===== src/rtl/uart_tx_serializer.sv =====
// UART transmitter: serialises one byte per accepted request as start, 8 data bits LSB first,
// optional parity and 1 or 2 stop bits. A level request must drop before a new frame is accepted.
module uart_tx_serializer #(
  parameter int CLK_FREQ   = 50_000_000,
  parameter int BAUD_RATE  = 115_200,
  parameter bit PARITY_EN  = 1'b0,
  parameter bit PARITY_ODD = 1'b0,
  parameter int STOP_BITS  = 1
) (
  input  logic       clk,
  input  logic       rst,
  input  logic       tx_start,
  input  logic [7:0] tx_data,
  output logic       tx,
  output logic       tx_busy,
  output logic       tx_done
);

  localparam int BIT_TICKS = CLK_FREQ / BAUD_RATE;
  localparam int CNT_W     = (BIT_TICKS > 1) ? $clog2(BIT_TICKS) : 1;
  localparam logic [CNT_W-1:0] CNT_LAST  = CNT_W'(BIT_TICKS - 1);
  localparam logic [CNT_W-1:0] CNT_ONE   = CNT_W'(1);
  localparam logic [2:0]       STOP_LAST = 3'(STOP_BITS - 1);

  typedef enum logic [2:0] {
    ST_IDLE   = 3'd0,
    ST_START  = 3'd1,
    ST_DATA   = 3'd2,
    ST_PARITY = 3'd3,
    ST_STOP   = 3'd4
  } state_t;

  function automatic logic parity_bit(input logic [7:0] data, input logic odd);
    return (^data) ^ odd;
  endfunction

  state_t           state_r;
  logic [CNT_W-1:0] cnt_r;
  logic [2:0]       idx_r;
  logic [7:0]       shift_r;
  logic             par_r;
  logic             armed_r;
  logic             boundary_s;

  assign boundary_s = (cnt_r == CNT_LAST);

  // Frame sequencer; the bit index doubles as the stop-bit counter since it wraps to 0 after DATA.
  always_ff @(posedge clk or negedge rst) begin
    if (!rst) begin
      state_r <= ST_IDLE;
      tx      <= 1'b1;
      tx_busy <= 1'b0;
      tx_done <= 1'b0;
      cnt_r   <= '0;
      idx_r   <= 3'd0;
      shift_r <= 8'd0;
      par_r   <= 1'b0;
      armed_r <= 1'b0;
    end else begin
      tx_done <= 1'b0;
      case (state_r)
        ST_IDLE: begin
          cnt_r <= '0;
          idx_r <= 3'd0;
          if (!tx_start) begin
            armed_r <= 1'b1;
          end else if (armed_r) begin
            shift_r <= tx_data;
            par_r   <= parity_bit(tx_data, PARITY_ODD);
            armed_r <= 1'b0;
            tx_busy <= 1'b1;
            tx      <= 1'b0;
            state_r <= ST_START;
          end
        end
        ST_START: begin
          if (boundary_s) begin
            cnt_r   <= '0;
            tx      <= shift_r[0];
            state_r <= ST_DATA;
          end else begin
            cnt_r <= cnt_r + CNT_ONE;
          end
        end
        ST_DATA: begin
          if (boundary_s) begin
            cnt_r <= '0;
            idx_r <= idx_r + 3'd1;
            if (idx_r == 3'd7) begin
              if (PARITY_EN) begin
                tx      <= par_r;
                state_r <= ST_PARITY;
              end else begin
                tx      <= 1'b1;
                state_r <= ST_STOP;
              end
            end else begin
              shift_r <= {1'b0, shift_r[7:1]};
              tx      <= shift_r[1];
            end
          end else begin
            cnt_r <= cnt_r + CNT_ONE;
          end
        end
        ST_PARITY: begin
          if (boundary_s) begin
            cnt_r   <= '0;
            tx      <= 1'b1;
            state_r <= ST_STOP;
          end else begin
            cnt_r <= cnt_r + CNT_ONE;
          end
        end
        ST_STOP: begin
          if (boundary_s) begin
            cnt_r <= '0;
            if (idx_r == STOP_LAST) begin
              idx_r   <= 3'd0;
              tx_busy <= 1'b0;
              tx_done <= 1'b1;
              state_r <= ST_IDLE;
            end else begin
              idx_r <= idx_r + 3'd1;
            end
          end else begin
            cnt_r <= cnt_r + CNT_ONE;
          end
        end
        default: begin
          tx      <= 1'b1;
          tx_busy <= 1'b0;
          cnt_r   <= '0;
          idx_r   <= 3'd0;
          state_r <= ST_IDLE;
        end
      endcase
    end
  end

endmodule


===== config.mk =====
export PLATFORM = ihp-sg13g2
export DESIGN_NAME = uart_tx_serializer
export DESIGN_NICKNAME = d
export VERILOG_FILES = /design/src/rtl/uart_tx_serializer.sv
export SDC_FILE = /design/constraint.sdc
export NUM_CORES = 1
export LEC_CHECK = 0
export BUFFER_PORTS_ARGS = -buffer_cell sg13g2_buf_2
export CORE_MARGIN = 20
export CORE_UTILIZATION = 63
export CTS_CLUSTER_DIAMETER = 120
export DETAILED_ROUTE_END_ITERATION = 10
export GPL_TIMING_DRIVEN = 0
export HOLD_SLACK_MARGIN = 0.15
export PLACE_DENSITY_LB_ADDON = 0.3
export SETUP_SLACK_MARGIN = 0.2
export SLEW_MARGIN = 10
export SYNTH_ARGS = -nofsm -noshare
export SYNTH_HDL_FRONTEND = slang
export SYNTH_SLANG_ARGS = --single-unit
export TNS_END_PERCENT = 50

===== constraint.sdc =====
create_clock -name clk -period 1.9 [get_ports clk]
set_input_delay 0.57 -clock clk [delete_from_list [all_inputs] [get_ports clk]]
set_output_delay 0.57 -clock clk [all_outputs]
set_load 0.02 [all_outputs]

## Word-level counts from Yosys, hierarchy flattened

Cells that the tools add are included.

| storage, ports and cells | value |
|---|---|
| bits in registers | 27 |
| bits of input ports | 11 |
| output and inout port bits | 3 |
| word-level logic and storage cells | 75 |

| cells by class | value |
|---|---|
| add/subtract/negate cells | 2 |
| equal/unequal tests | 15 |
| muxes and demuxes | 36 |
| bitwise gates (word level) | 3 |
| reduce and logical (&&, ||, !) cells | 11 |

Operators with widths:

| cell | number |
|---|---|
| 3-bit 2-to-1 mux | 11 |
| 8-bit 2-to-1 mux | 4 |
| 9-bit 2-to-1 mux | 2 |
| 2-bit inequality test (second input constant) | 9 |
| 8-bit case mux with 2 select lines | 1 |
| 3-bit case mux with 5 select lines | 1 |
| 1-bit 2-to-1 mux | 14 |
| 5-bit AND reduction | 2 |
| 9-bit by 1-bit adder with 9-bit output (second input constant) | 1 |
| 9-bit equality test (second input constant) | 1 |
| 3-bit case mux with 3 select lines | 1 |
| 8-bit AND reduction | 1 |
| 3-bit by 2-bit equality test with 1-bit output (second input constant) | 2 |
| 3-bit equality test (second input constant) | 2 |
| 3-bit logical NOT | 2 |
| 6-bit AND reduction | 1 |
| 1-bit case mux with 5 select lines | 1 |
| 4-bit OR reduction | 1 |
| 3-bit by 1-bit adder with 3-bit output (second input constant) | 1 |
| 3-bit by 1-bit equality test with 1-bit output (second input constant) | 1 |
| 1-bit inverter | 3 |
| 1-bit case mux with 3 select lines | 1 |
| 3-bit AND reduction | 1 |
| 3-bit OR reduction | 1 |
| other kinds (2) | 2 |

## Longest topological paths before layout

Gate-level depths: netlist (run 1).

| logic depth | value |
|---|---|
| word-level depth | 4 |
| depth in mapped cells | 7 |
| depth with buffers taken out | 5 |

## Worst setup path after synthesis (run 1)

Ideal clock, no wire load.

| path | value |
|---|---|
| kind | input port to flip-flop |
| start | input tx_start |
| end | register shift_r[0] |
| setup time | 119 ps |
| arrival time | 1125 ps |
| data required time | 1781 ps |
| setup slack | 656 ps |
| stages on the path | 6 |
| buffers on the path | 1 |
| cells stage by stage | nand2_1 > nor3_2 > a21oi_2 > a21o_1 > buf_4 > a21o_1 |

| on the way | value |
|---|---|
| longest elaborated chain between the ends | 2 |

Ends and longest elaborated chain:

| element | RTL line | text |
|---|---|---|
| start, declared | 12 | `input logic tx_start,` |
| 2-bit inequality test (no line) | - |  |
| 5-bit AND reduction (no line) | - |  |
| end signal, assigned | 68 | `shift_r <= tx_data;` |
| end signal, assigned | 98 | `shift_r <= {1'b0, shift_r[7:1]};` |
| end, declared | 40 | `logic [7:0] shift_r;` |

No other way between the ends.
A chain may end at the register's enable or synchronous reset.

## Worst setup path in the final report (run 1)

| path | value |
|---|---|
| start | register cnt_r[1] |
| end | register shift_r[2] |

| on the way | value |
|---|---|
| longest elaborated chain between the ends | 3 |

Ends and longest elaborated chain:

| element | RTL line | text |
|---|---|---|
| start, declared | 38 | `logic [CNT_W-1:0] cnt_r;` |
| start signal, assigned | 82 | `cnt_r <= cnt_r + CNT_ONE;` |
| start signal, assigned | 102 | `cnt_r <= cnt_r + CNT_ONE;` |
| start signal, assigned | 111 | `cnt_r <= cnt_r + CNT_ONE;` |
| 9-bit equality test | 45 | `assign boundary_s = (cnt_r == CNT_LAST);` |
| 2-bit inequality test (no line) | - |  |
| 5-bit AND reduction (no line) | - |  |

No other way between the ends.

==> results of run 1 <==
-- how the worst min path moves through the flow --
stage,start,end,slack (ns),cells after the start
2_1_floorplan,armed_r,armed_r,0.26,2
3_3_place_gp,armed_r,armed_r,0.28,2
3_5_place_dp,shift_r[0],shift_r[0],0.30,1
4_1_cts,shift_r[0],shift_r[0],0.32,1
5_1_grt,shift_r[4],shift_r[4],0.33,1
6_report,shift_r[0],shift_r[0],0.32,1
-- metrics by stage --
| step | instances | cell area [µm²] | util | setup slack, ns | power [mW] |
|---|---|---|---|---|---|
| after floorplan | 161 | 2656 | - | 0.6562 | 1.187 |
| after global placement | 174 | 2774 | 0.7132 | 0.4810 | 1.238 |
| after detailed placement | 184 | 2847 | 0.7318 | 0.4550 | 1.266 |
| after CTS | 190 | 2898 | 0.7449 | 0.4215 | 1.430 |
| after global routing | 190 | 2898 | 0.7449 | 0.3233 | 1.486 |
| final | 190 | 2898 | 0.7449 | 0.4117 | 1.422 |
-- routing by layer --
layer / share of wire / track usage / vias to the layer above
Metal2: 0.55 / 0.1713 / 535
Metal1: - / - / 635
Metal4: 0.051 / 0 / 0
Metal5: 0 / 0 / -
Metal3: 0.40 / 0.09003 / 37
-- cells in the mapped netlist (5+ instances only) --
library cell     number  area, µm²
sg13g2_xnor2_1        5      72.58
sg13g2_a21oi_1       12      108.9
sg13g2_nand3_1       15      136.1
sg13g2_dfrbpq_1      27       1323
sg13g2_nor2_1        18      130.6
sg13g2_a21o_1         9      114.3
sg13g2_nand3b_1       5      63.50
sg13g2_nand2_1       20      145.2
sg13g2_o21ai_1       10      90.72
-- final cells by class --
class / instances / area [µm²]
timing repair buffer: 23 / 190.5
clock inverter: 1 / 5.443
inverter: 4 / 21.77
buffer: 5 / 68.95
sequential: 27 / 1323
fill: 183 / 992.5
multi-input combinational: 125 / 1243
clock buffer: 5 / 45.36
-- power by group through the flow --
stage | sequential [mW] | clock, mW | combinational [mW]
after floorplan | 1.01 | 0 | 0.174
after global placement | 1.02 | 0 | 0.213
after detailed placement | 1.03 | 0 | 0.233
after CTS | 1.02 | 0.177 | 0.237
after global routing | 1.02 | 0.198 | 0.265
final | 1.02 | 0.169 | 0.236
-- state kept, by name (all words and copies together) (netlist names) --
register  count
tx_done       1
armed_r       1
state_r       3
idx_r         3
tx_busy       1
shift_r       8
cnt_r         9
tx            1
-- cells by family (layout without fill, tap and decap cells) --
family	Yosys count	in the layout
simple gates	84	84
compound gates	32	32
flops	27	27
xor+xnor	9	9
buf+inv	9	38
-- critical path: cells and delay by family, from the launching register on --
family | cells | cell delay, ns
compound gates | 2 | 0.19
flops | 1 | 0.25
simple gates | 3 | 0.62
buf+inv | 2 | 0.31
==> out/qor.txt, run 1 <==
=====================================================================================
Worst Setup EP                                                             shift_r[2]
Relative contribution of sequential cells to total power                        0.715
Clock insertion delay at the later pin of the skew report                     0.21 ns
Post-route worst hold slack                                                 0.3232 ns
Diode insertion count for antenna repair                                            0
Netlist cell types                                                                 30
Multiplexer share of the synthesized area                                           0
Largest incremental delay on the critical path                                0.27 ns
Post-CTS Setup Bufs                                                                 0
Synthesized instance count                                                        161
Antenna Violating Nets Remaining                                                    0
Clock root buffer                                                        sg13g2_buf_2
Port Buffer Count                                                                  13
Inserted Clock Buffers                                                              5
First-pass GRT wire length                                                    7480 µm
Clock power share                                                               0.119
R2R Path Start                                                               cnt_r[1]
Final Wtd Congestion                                                           0.4884
Worst Clk Skew                                                             0.01488 ns
Initial detailed-routing violation count                                          137
Area fraction in and, or, nand and nor cells after synthesis                   0.2951
Maximum vdd ir drop                                                        0.004379 V
Final sum of negative setup slack                                                0 ns
Required time of the critical path                                            2.00 ns
Max Slew Vio Count                                                                  0
Nets in the synthesized netlist                                                   172
Layout Nets                                                                       202
Die Wd                                                                       104.9 µm
Flop2flop setup slack                                                         0.41 ns
NetSw                                                                        306.0 µW
Most common library cell in the layout ignoring fill and taps            sg13g2_dfrbpq_1
Synth-to-layout area growth                                                    9.085%
Number of storage elements in the synthesis netlist                                27
Fraction of the mapped netlist area in compound gates                          0.1236
Rows                                                                               16
CP Launch Type                                                               register
Sink Count                                                                         27
Post-route fraction of the period consumed by the critical path                0.7833
Combinational share of power                                                    0.166
Leading register cell type out of synthesis                              sg13g2_dfrbpq_1
Maximum buffer depth of the clock tree                                              2
Warning count from the yosys run                                                    1
Avg Cell Area, Syn                                                          16.50 µm²
Final count of hold timing violations                                               0
Pre-antenna DRT Iters                                                               4
CP Capture Type                                                              register
Combinational family with the most area after synthesis                  simple AND/OR/NAND/NOR gates
Launching element of the worst setup path                                    cnt_r[1]
Total routing usage reported by global routing                                0.06253
Number of antenna violations at the first check in global routing                   0
Final Setup Violations                                                              0
Number of global-route vias before repair                                        1257
Total global routing overflow                                                       0
DR vias/cell                                                                    6.353
Pin count of the biggest net entering global routing                                9
Proportion of total power due to net switching                                 0.2152
Classification of the worst-slack hold path                              register to register
Hpwl dp                                                                       3486 µm
Depth of the most critical reg-to-reg path                                          7
Inserted tap cell count                                                             0
Most frequent cells in the layout                                        27 x sg13g2_dfrbpq_1, 20 x sg13g2_nand2_1, 19 x sg13g2_buf_2, 18 x sg13g2_nor2_1, 15 x sg13g2_nand3_1
Actual slew at the worst max-slew pin                                       0.2485 ns
Placeable Area                                                               3890 µm²
Area of the mapped netlist                                                   2656 µm²
Die area                                                                    11010 µm²
Routed length on Metal4                                                        231 µm
Initial core utilization                                                       0.6828
Number of maximum-capacitance constraint violations                                 0
CTS resizes                                                                         0
Arrival time worst endpoint                                                   1.58 ns
DRC                                                                                 0
Slowest library cell on the worst path                                   sg13g2_nor4_2
Drt total wl                                                                  4555 µm
Internal                                                                     1.116 mW
Clock-pin slew of the registers on the worst-case setup and hold paths        0.08 ns
H-tree depth                                                                        2
Status                                                                      completed
Fmax achieved                                                               671.9 MHz
Count of boundary I/O pins                                                         14
Chip Height                                                                  104.9 µm
Critical Path Fanout Max                                                            8
Critical Path, Cell by Cell                                              or3_1 > nor4_2 > buf_8 > buf_1 > nand3_1 > a21oi_1 > a21o_1
Leakage power of the design                                                  76.28 nW
Detail-routed net length per standard cell                                   23.97 µm
Vias post-DR                                                                     1207
Pins over their fanout limit                                                        0
Setup repair after global routing missed its margin                             false
Wire length on Metal2                                                         2493 µm
Metal3 wirelength from detailed routing                                       1830 µm
Slew margin rel.                                                               0.9009
Number of buffers inserted for hold repair after clock tree synthesis               0
Share of the yosys chip area belonging to registers                            0.4980
Share of layout cells above drive strength 1                                   0.1474
Power per Cell Area                                                      490.8 nW/µm²
Capturing point of the worst reg2reg path                                  shift_r[2]
Fraction of synthesized cell area in xor and xnor cells                       0.04918
Critical path start-end classification                                   register to register
Minimum clock period after layout                                            1.488 ns
TritonCTS clock tree                                                            built
=====================================================================================
Power figures use the tool's default switching activity.
==> run 2: changes to the inputs <==
--- a/config.mk
+++ b/config.mk
@@ -7,7 +7,7 @@
 export LEC_CHECK = 0
 export BUFFER_PORTS_ARGS = -buffer_cell sg13g2_buf_2
 export CORE_MARGIN = 20
-export CORE_UTILIZATION = 63
+export CORE_UTILIZATION = 58
 export CTS_CLUSTER_DIAMETER = 120
 export DETAILED_ROUTE_END_ITERATION = 10
 export GPL_TIMING_DRIVEN = 0
==> constraint.sdc (replaced) <==
create_clock -name clk -period 1.5 [get_ports clk]
set_input_delay 0.45 -clock clk [delete_from_list [all_inputs] [get_ports clk]]
set_output_delay 0.45 -clock clk [all_outputs]
set_load 0.02 [all_outputs]
==> run 2 against run 1 <==
Clock power grew 22%. Global-route usage down 0.55 points. Count of clock-buffer cells in the layout is the same. Clock skew fell by 0.0020 ns. Cell count rose by 4.2%. Hold slack worse by 0.021 ns. Critical endpoint is now shift_r[4]. Largest cell class unchanged.
==> out/qor.txt, run 2 (same netlist as run 1, synthesis figures left out) <==
=====================================================================================
CP Launch Type                                                               register
TritonCTS clock tree                                                            built
Clock power share                                                               0.114   -0.005
H-tree depth                                                                        2   unchanged
Die Wd                                                                       107.7 µm   +2.6%
NetSw                                                                        382.6 µW   +25%
Vias post-DR                                                                     1254   +3.9%
Min-Delay Path Depth                                                                2   +1
Most common library cell in the layout ignoring fill and taps            sg13g2_dfrbpq_1
Worst Clk Skew                                                             0.01284 ns   -0.002032 ns
Die area                                                                    11590 µm²   +5.3%
Share of layout cells above drive strength 1                                   0.1768   +0.02940
Sink Count                                                                         27   unchanged
Leakage power of the design                                                  99.71 nW   +31%
Maximum buffer depth of the clock tree                                              2   unchanged
Post-route fraction of the period consumed by the critical path                0.8265   +0.04320
Inserted tap cell count                                                             0   unchanged
Minimum clock period after layout                                            1.240 ns   -0.2485 ns
Slowest library cell on the worst path                                   sg13g2_nor4_2
Gate family responsible for the most delay along the worst path          simple AND/OR/NAND/NOR gates
Proportion of total power due to net switching                                 0.2097   -0.005528
Clock-pin slew of the registers on the worst-case setup and hold paths        0.08 ns   about the same
Clock insertion delay at the later pin of the skew report                     0.20 ns   about the same
Critical Path Fanout Max                                                            8   unchanged
Classification of the worst-slack hold path                              register to register
Relative contribution of sequential cells to total power                        0.700   -0.015
Synth-to-layout area growth                                                    12.09%
Most frequent cells in the layout                                        24 x sg13g2_dfrbpq_1, 21 x sg13g2_buf_2, 20 x sg13g2_nand2_1, 18 x sg13g2_nor2_1, 16 x sg13g2_buf_1
Depth of the most critical reg-to-reg path                                          7   unchanged
DR vias/cell                                                                    6.333   -0.30%
Setup repair after global routing missed its margin                              true
First-pass GRT wire length                                                    7279 µm   -2.7%
Chip Height                                                                  107.7 µm   +2.6%
Total global routing overflow                                                       0   unchanged
Top Registers                                                            cnt_r x9, shift_r x8
Total number of cells along the worst setup path                                    7   unchanged
Largest reg by FF count                                                         cnt_r
Final Setup Violations                                                              0   unchanged
Critical Path, Cell by Cell                                              or3_1 > nor4_2 > buf_8 > buf_4 > nand3_1 > a21oi_1 > a21o_1
Slew margin rel.                                                               0.9014   about the same
Fmax achieved                                                               806.6 MHz   +20%
Number of flip-flops under the largest register name                                9   unchanged
Placeable Area                                                               4318 µm²   +11%
Count of boundary I/O pins                                                         14   unchanged
Status                                                                      completed
Port Buffer Count                                                                  13   unchanged
Largest incremental delay on the critical path                                0.23 ns   -0.04 ns
Count of fill cells added during filler insertion                                 204   +11%
Arrival time worst endpoint                                                   1.33 ns   -0.25 ns
DRC                                                                                 0   unchanged
Actual slew at the worst max-slew pin                                       0.2471 ns   -0.001335 ns
Combined flip-flop and latch cell area                                       1328 µm²   +0.41%
Drt total wl                                                                  4417 µm   -3.0%
Critical path start-end classification                                   register to register
Pin count of the biggest net entering global routing                                9   unchanged
Pins over their fanout limit                                                        0   unchanged
Number of maximum-capacitance constraint violations                                 0   unchanged
Inserted Clock Buffers                                                              5   unchanged
Hpwl dp                                                                       3364 µm   -3.5%
Initial detailed-routing violation count                                           70   -49%
Pre-antenna DRT Iters                                                               4   unchanged
Layout Nets                                                                       210   +4.0%
Core utilization of the finished layout                                        0.6895   -0.05537
Internal                                                                     1.442 mW   +29%
Max Slew Vio Count                                                                  0   unchanged
Detail-routed net length per standard cell                                   22.31 µm   -6.9%
Required time of the critical path                                            1.59 ns   -0.41 ns
Clock root buffer                                                        sg13g2_buf_2
Total routing usage reported by global routing                                0.05702   -0.005515
Maximum vdd ir drop                                                        0.005715 V   +31%
CP Capture Type                                                              register
Rows                                                                               17   +1
Initial core utilization                                                       0.6151   -0.06771
Combinational share of power                                                    0.187   +0.021
Antenna Violating Nets Remaining                                                    0   unchanged
Final count of hold timing violations                                               0   unchanged
Power per Cell Area                                                      612.9 nW/µm²   +25%
Final sum of negative setup slack                                                0 ns   unchanged
Multi-input logic area                                                       1248 µm²   +0.44%
CP bufs+invs                                                                        2   unchanged
Final Wtd Congestion                                                           0.4936   +1.1%
Diode insertion count for antenna repair                                            0   unchanged
Number of global-route vias before repair                                        1273   +1.3%
Number of antenna violations at the first check in global routing                   0   unchanged
=====================================================================================
==> run 2: path summary, 6_finish.rpt <==
path | start | end | slack, ns
worst max-delay path | cnt_r[2] | shift_r[4] | 0.26
worst min-delay path | armed_r | armed_r | 0.30
worst max register to register | cnt_r[2] | shift_r[4] | 0.26
worst min register to register | armed_r | armed_r | 0.30
max in group asynchronous | rst | armed_r | 0.65
min in group asynchronous | rst | tx | 0.68
==> run 2: per-layer routing <==
metal,wire (µm),vias to the layer above,track usage
Metal5,0,-,0
Metal4,202,0,0
Metal2,2322,566,0.1478
Metal1,-,652,-
Metal3,1893,36,0.08776
==> run 2: tightest hold or removal path: cells and delay by family (launching register included) <==
family | cells | cell delay (ns)
and+or+nand+nor | 1 | 0.04
DFF | 1 | 0.20
AOI/OAI and AO/OA | 1 | 0.04
==> run 2: layout make-up <==
type	count	share of cell area
flip-flops and latches	27	0.4461
clock inverters	1	0.001828
multi-input cells	125	0.4193
inverters	4	0.007313
clock buffers	5	0.01523
repair buffers	31	0.08714
plain buffers	5	0.02316
==> run 2: power groups by stage <==
stage	logic [mW]	clock network (mW)	registers [mW]
6_report	0.341	0.207	1.28
5_1_grt	0.377	0.241	1.29
4_1_cts	0.295	0.215	1.29
3_5_place_dp	0.290	0	1.31
3_3_place_gp	0.269	0	1.30
2_1_floorplan	0.220	0	1.28
==> run 2: through the flow <==
| step | instances | power (mW) | hold slack (ns) | instance area (µm²) | setup WS, ns |
|---|---|---|---|---|---|
| floorplan | 161 | 1.503 | 0.2627 | 2656 | 0.3762 |
| global placement | 174 | 1.569 | 0.2765 | 2774 | 0.2202 |
| detailed placement | 184 | 1.597 | 0.2867 | 2847 | 0.03510 |
| CTS | 192 | 1.796 | 0.3048 | 2918 | 0.2043 |
| global route | 198 | 1.907 | 0.3267 | 2977 | 0.1926 |
| finish | 198 | 1.825 | 0.3019 | 2977 | 0.2602 |
==> run 2: what timing repair did <==
action / CTS / global route
setup buffers: 2 / 6
hold buffers: 0 / 0
setup endpoints to repair: 10 / 9
resized for setup: 2 / 5
pin swaps: 2 / 7
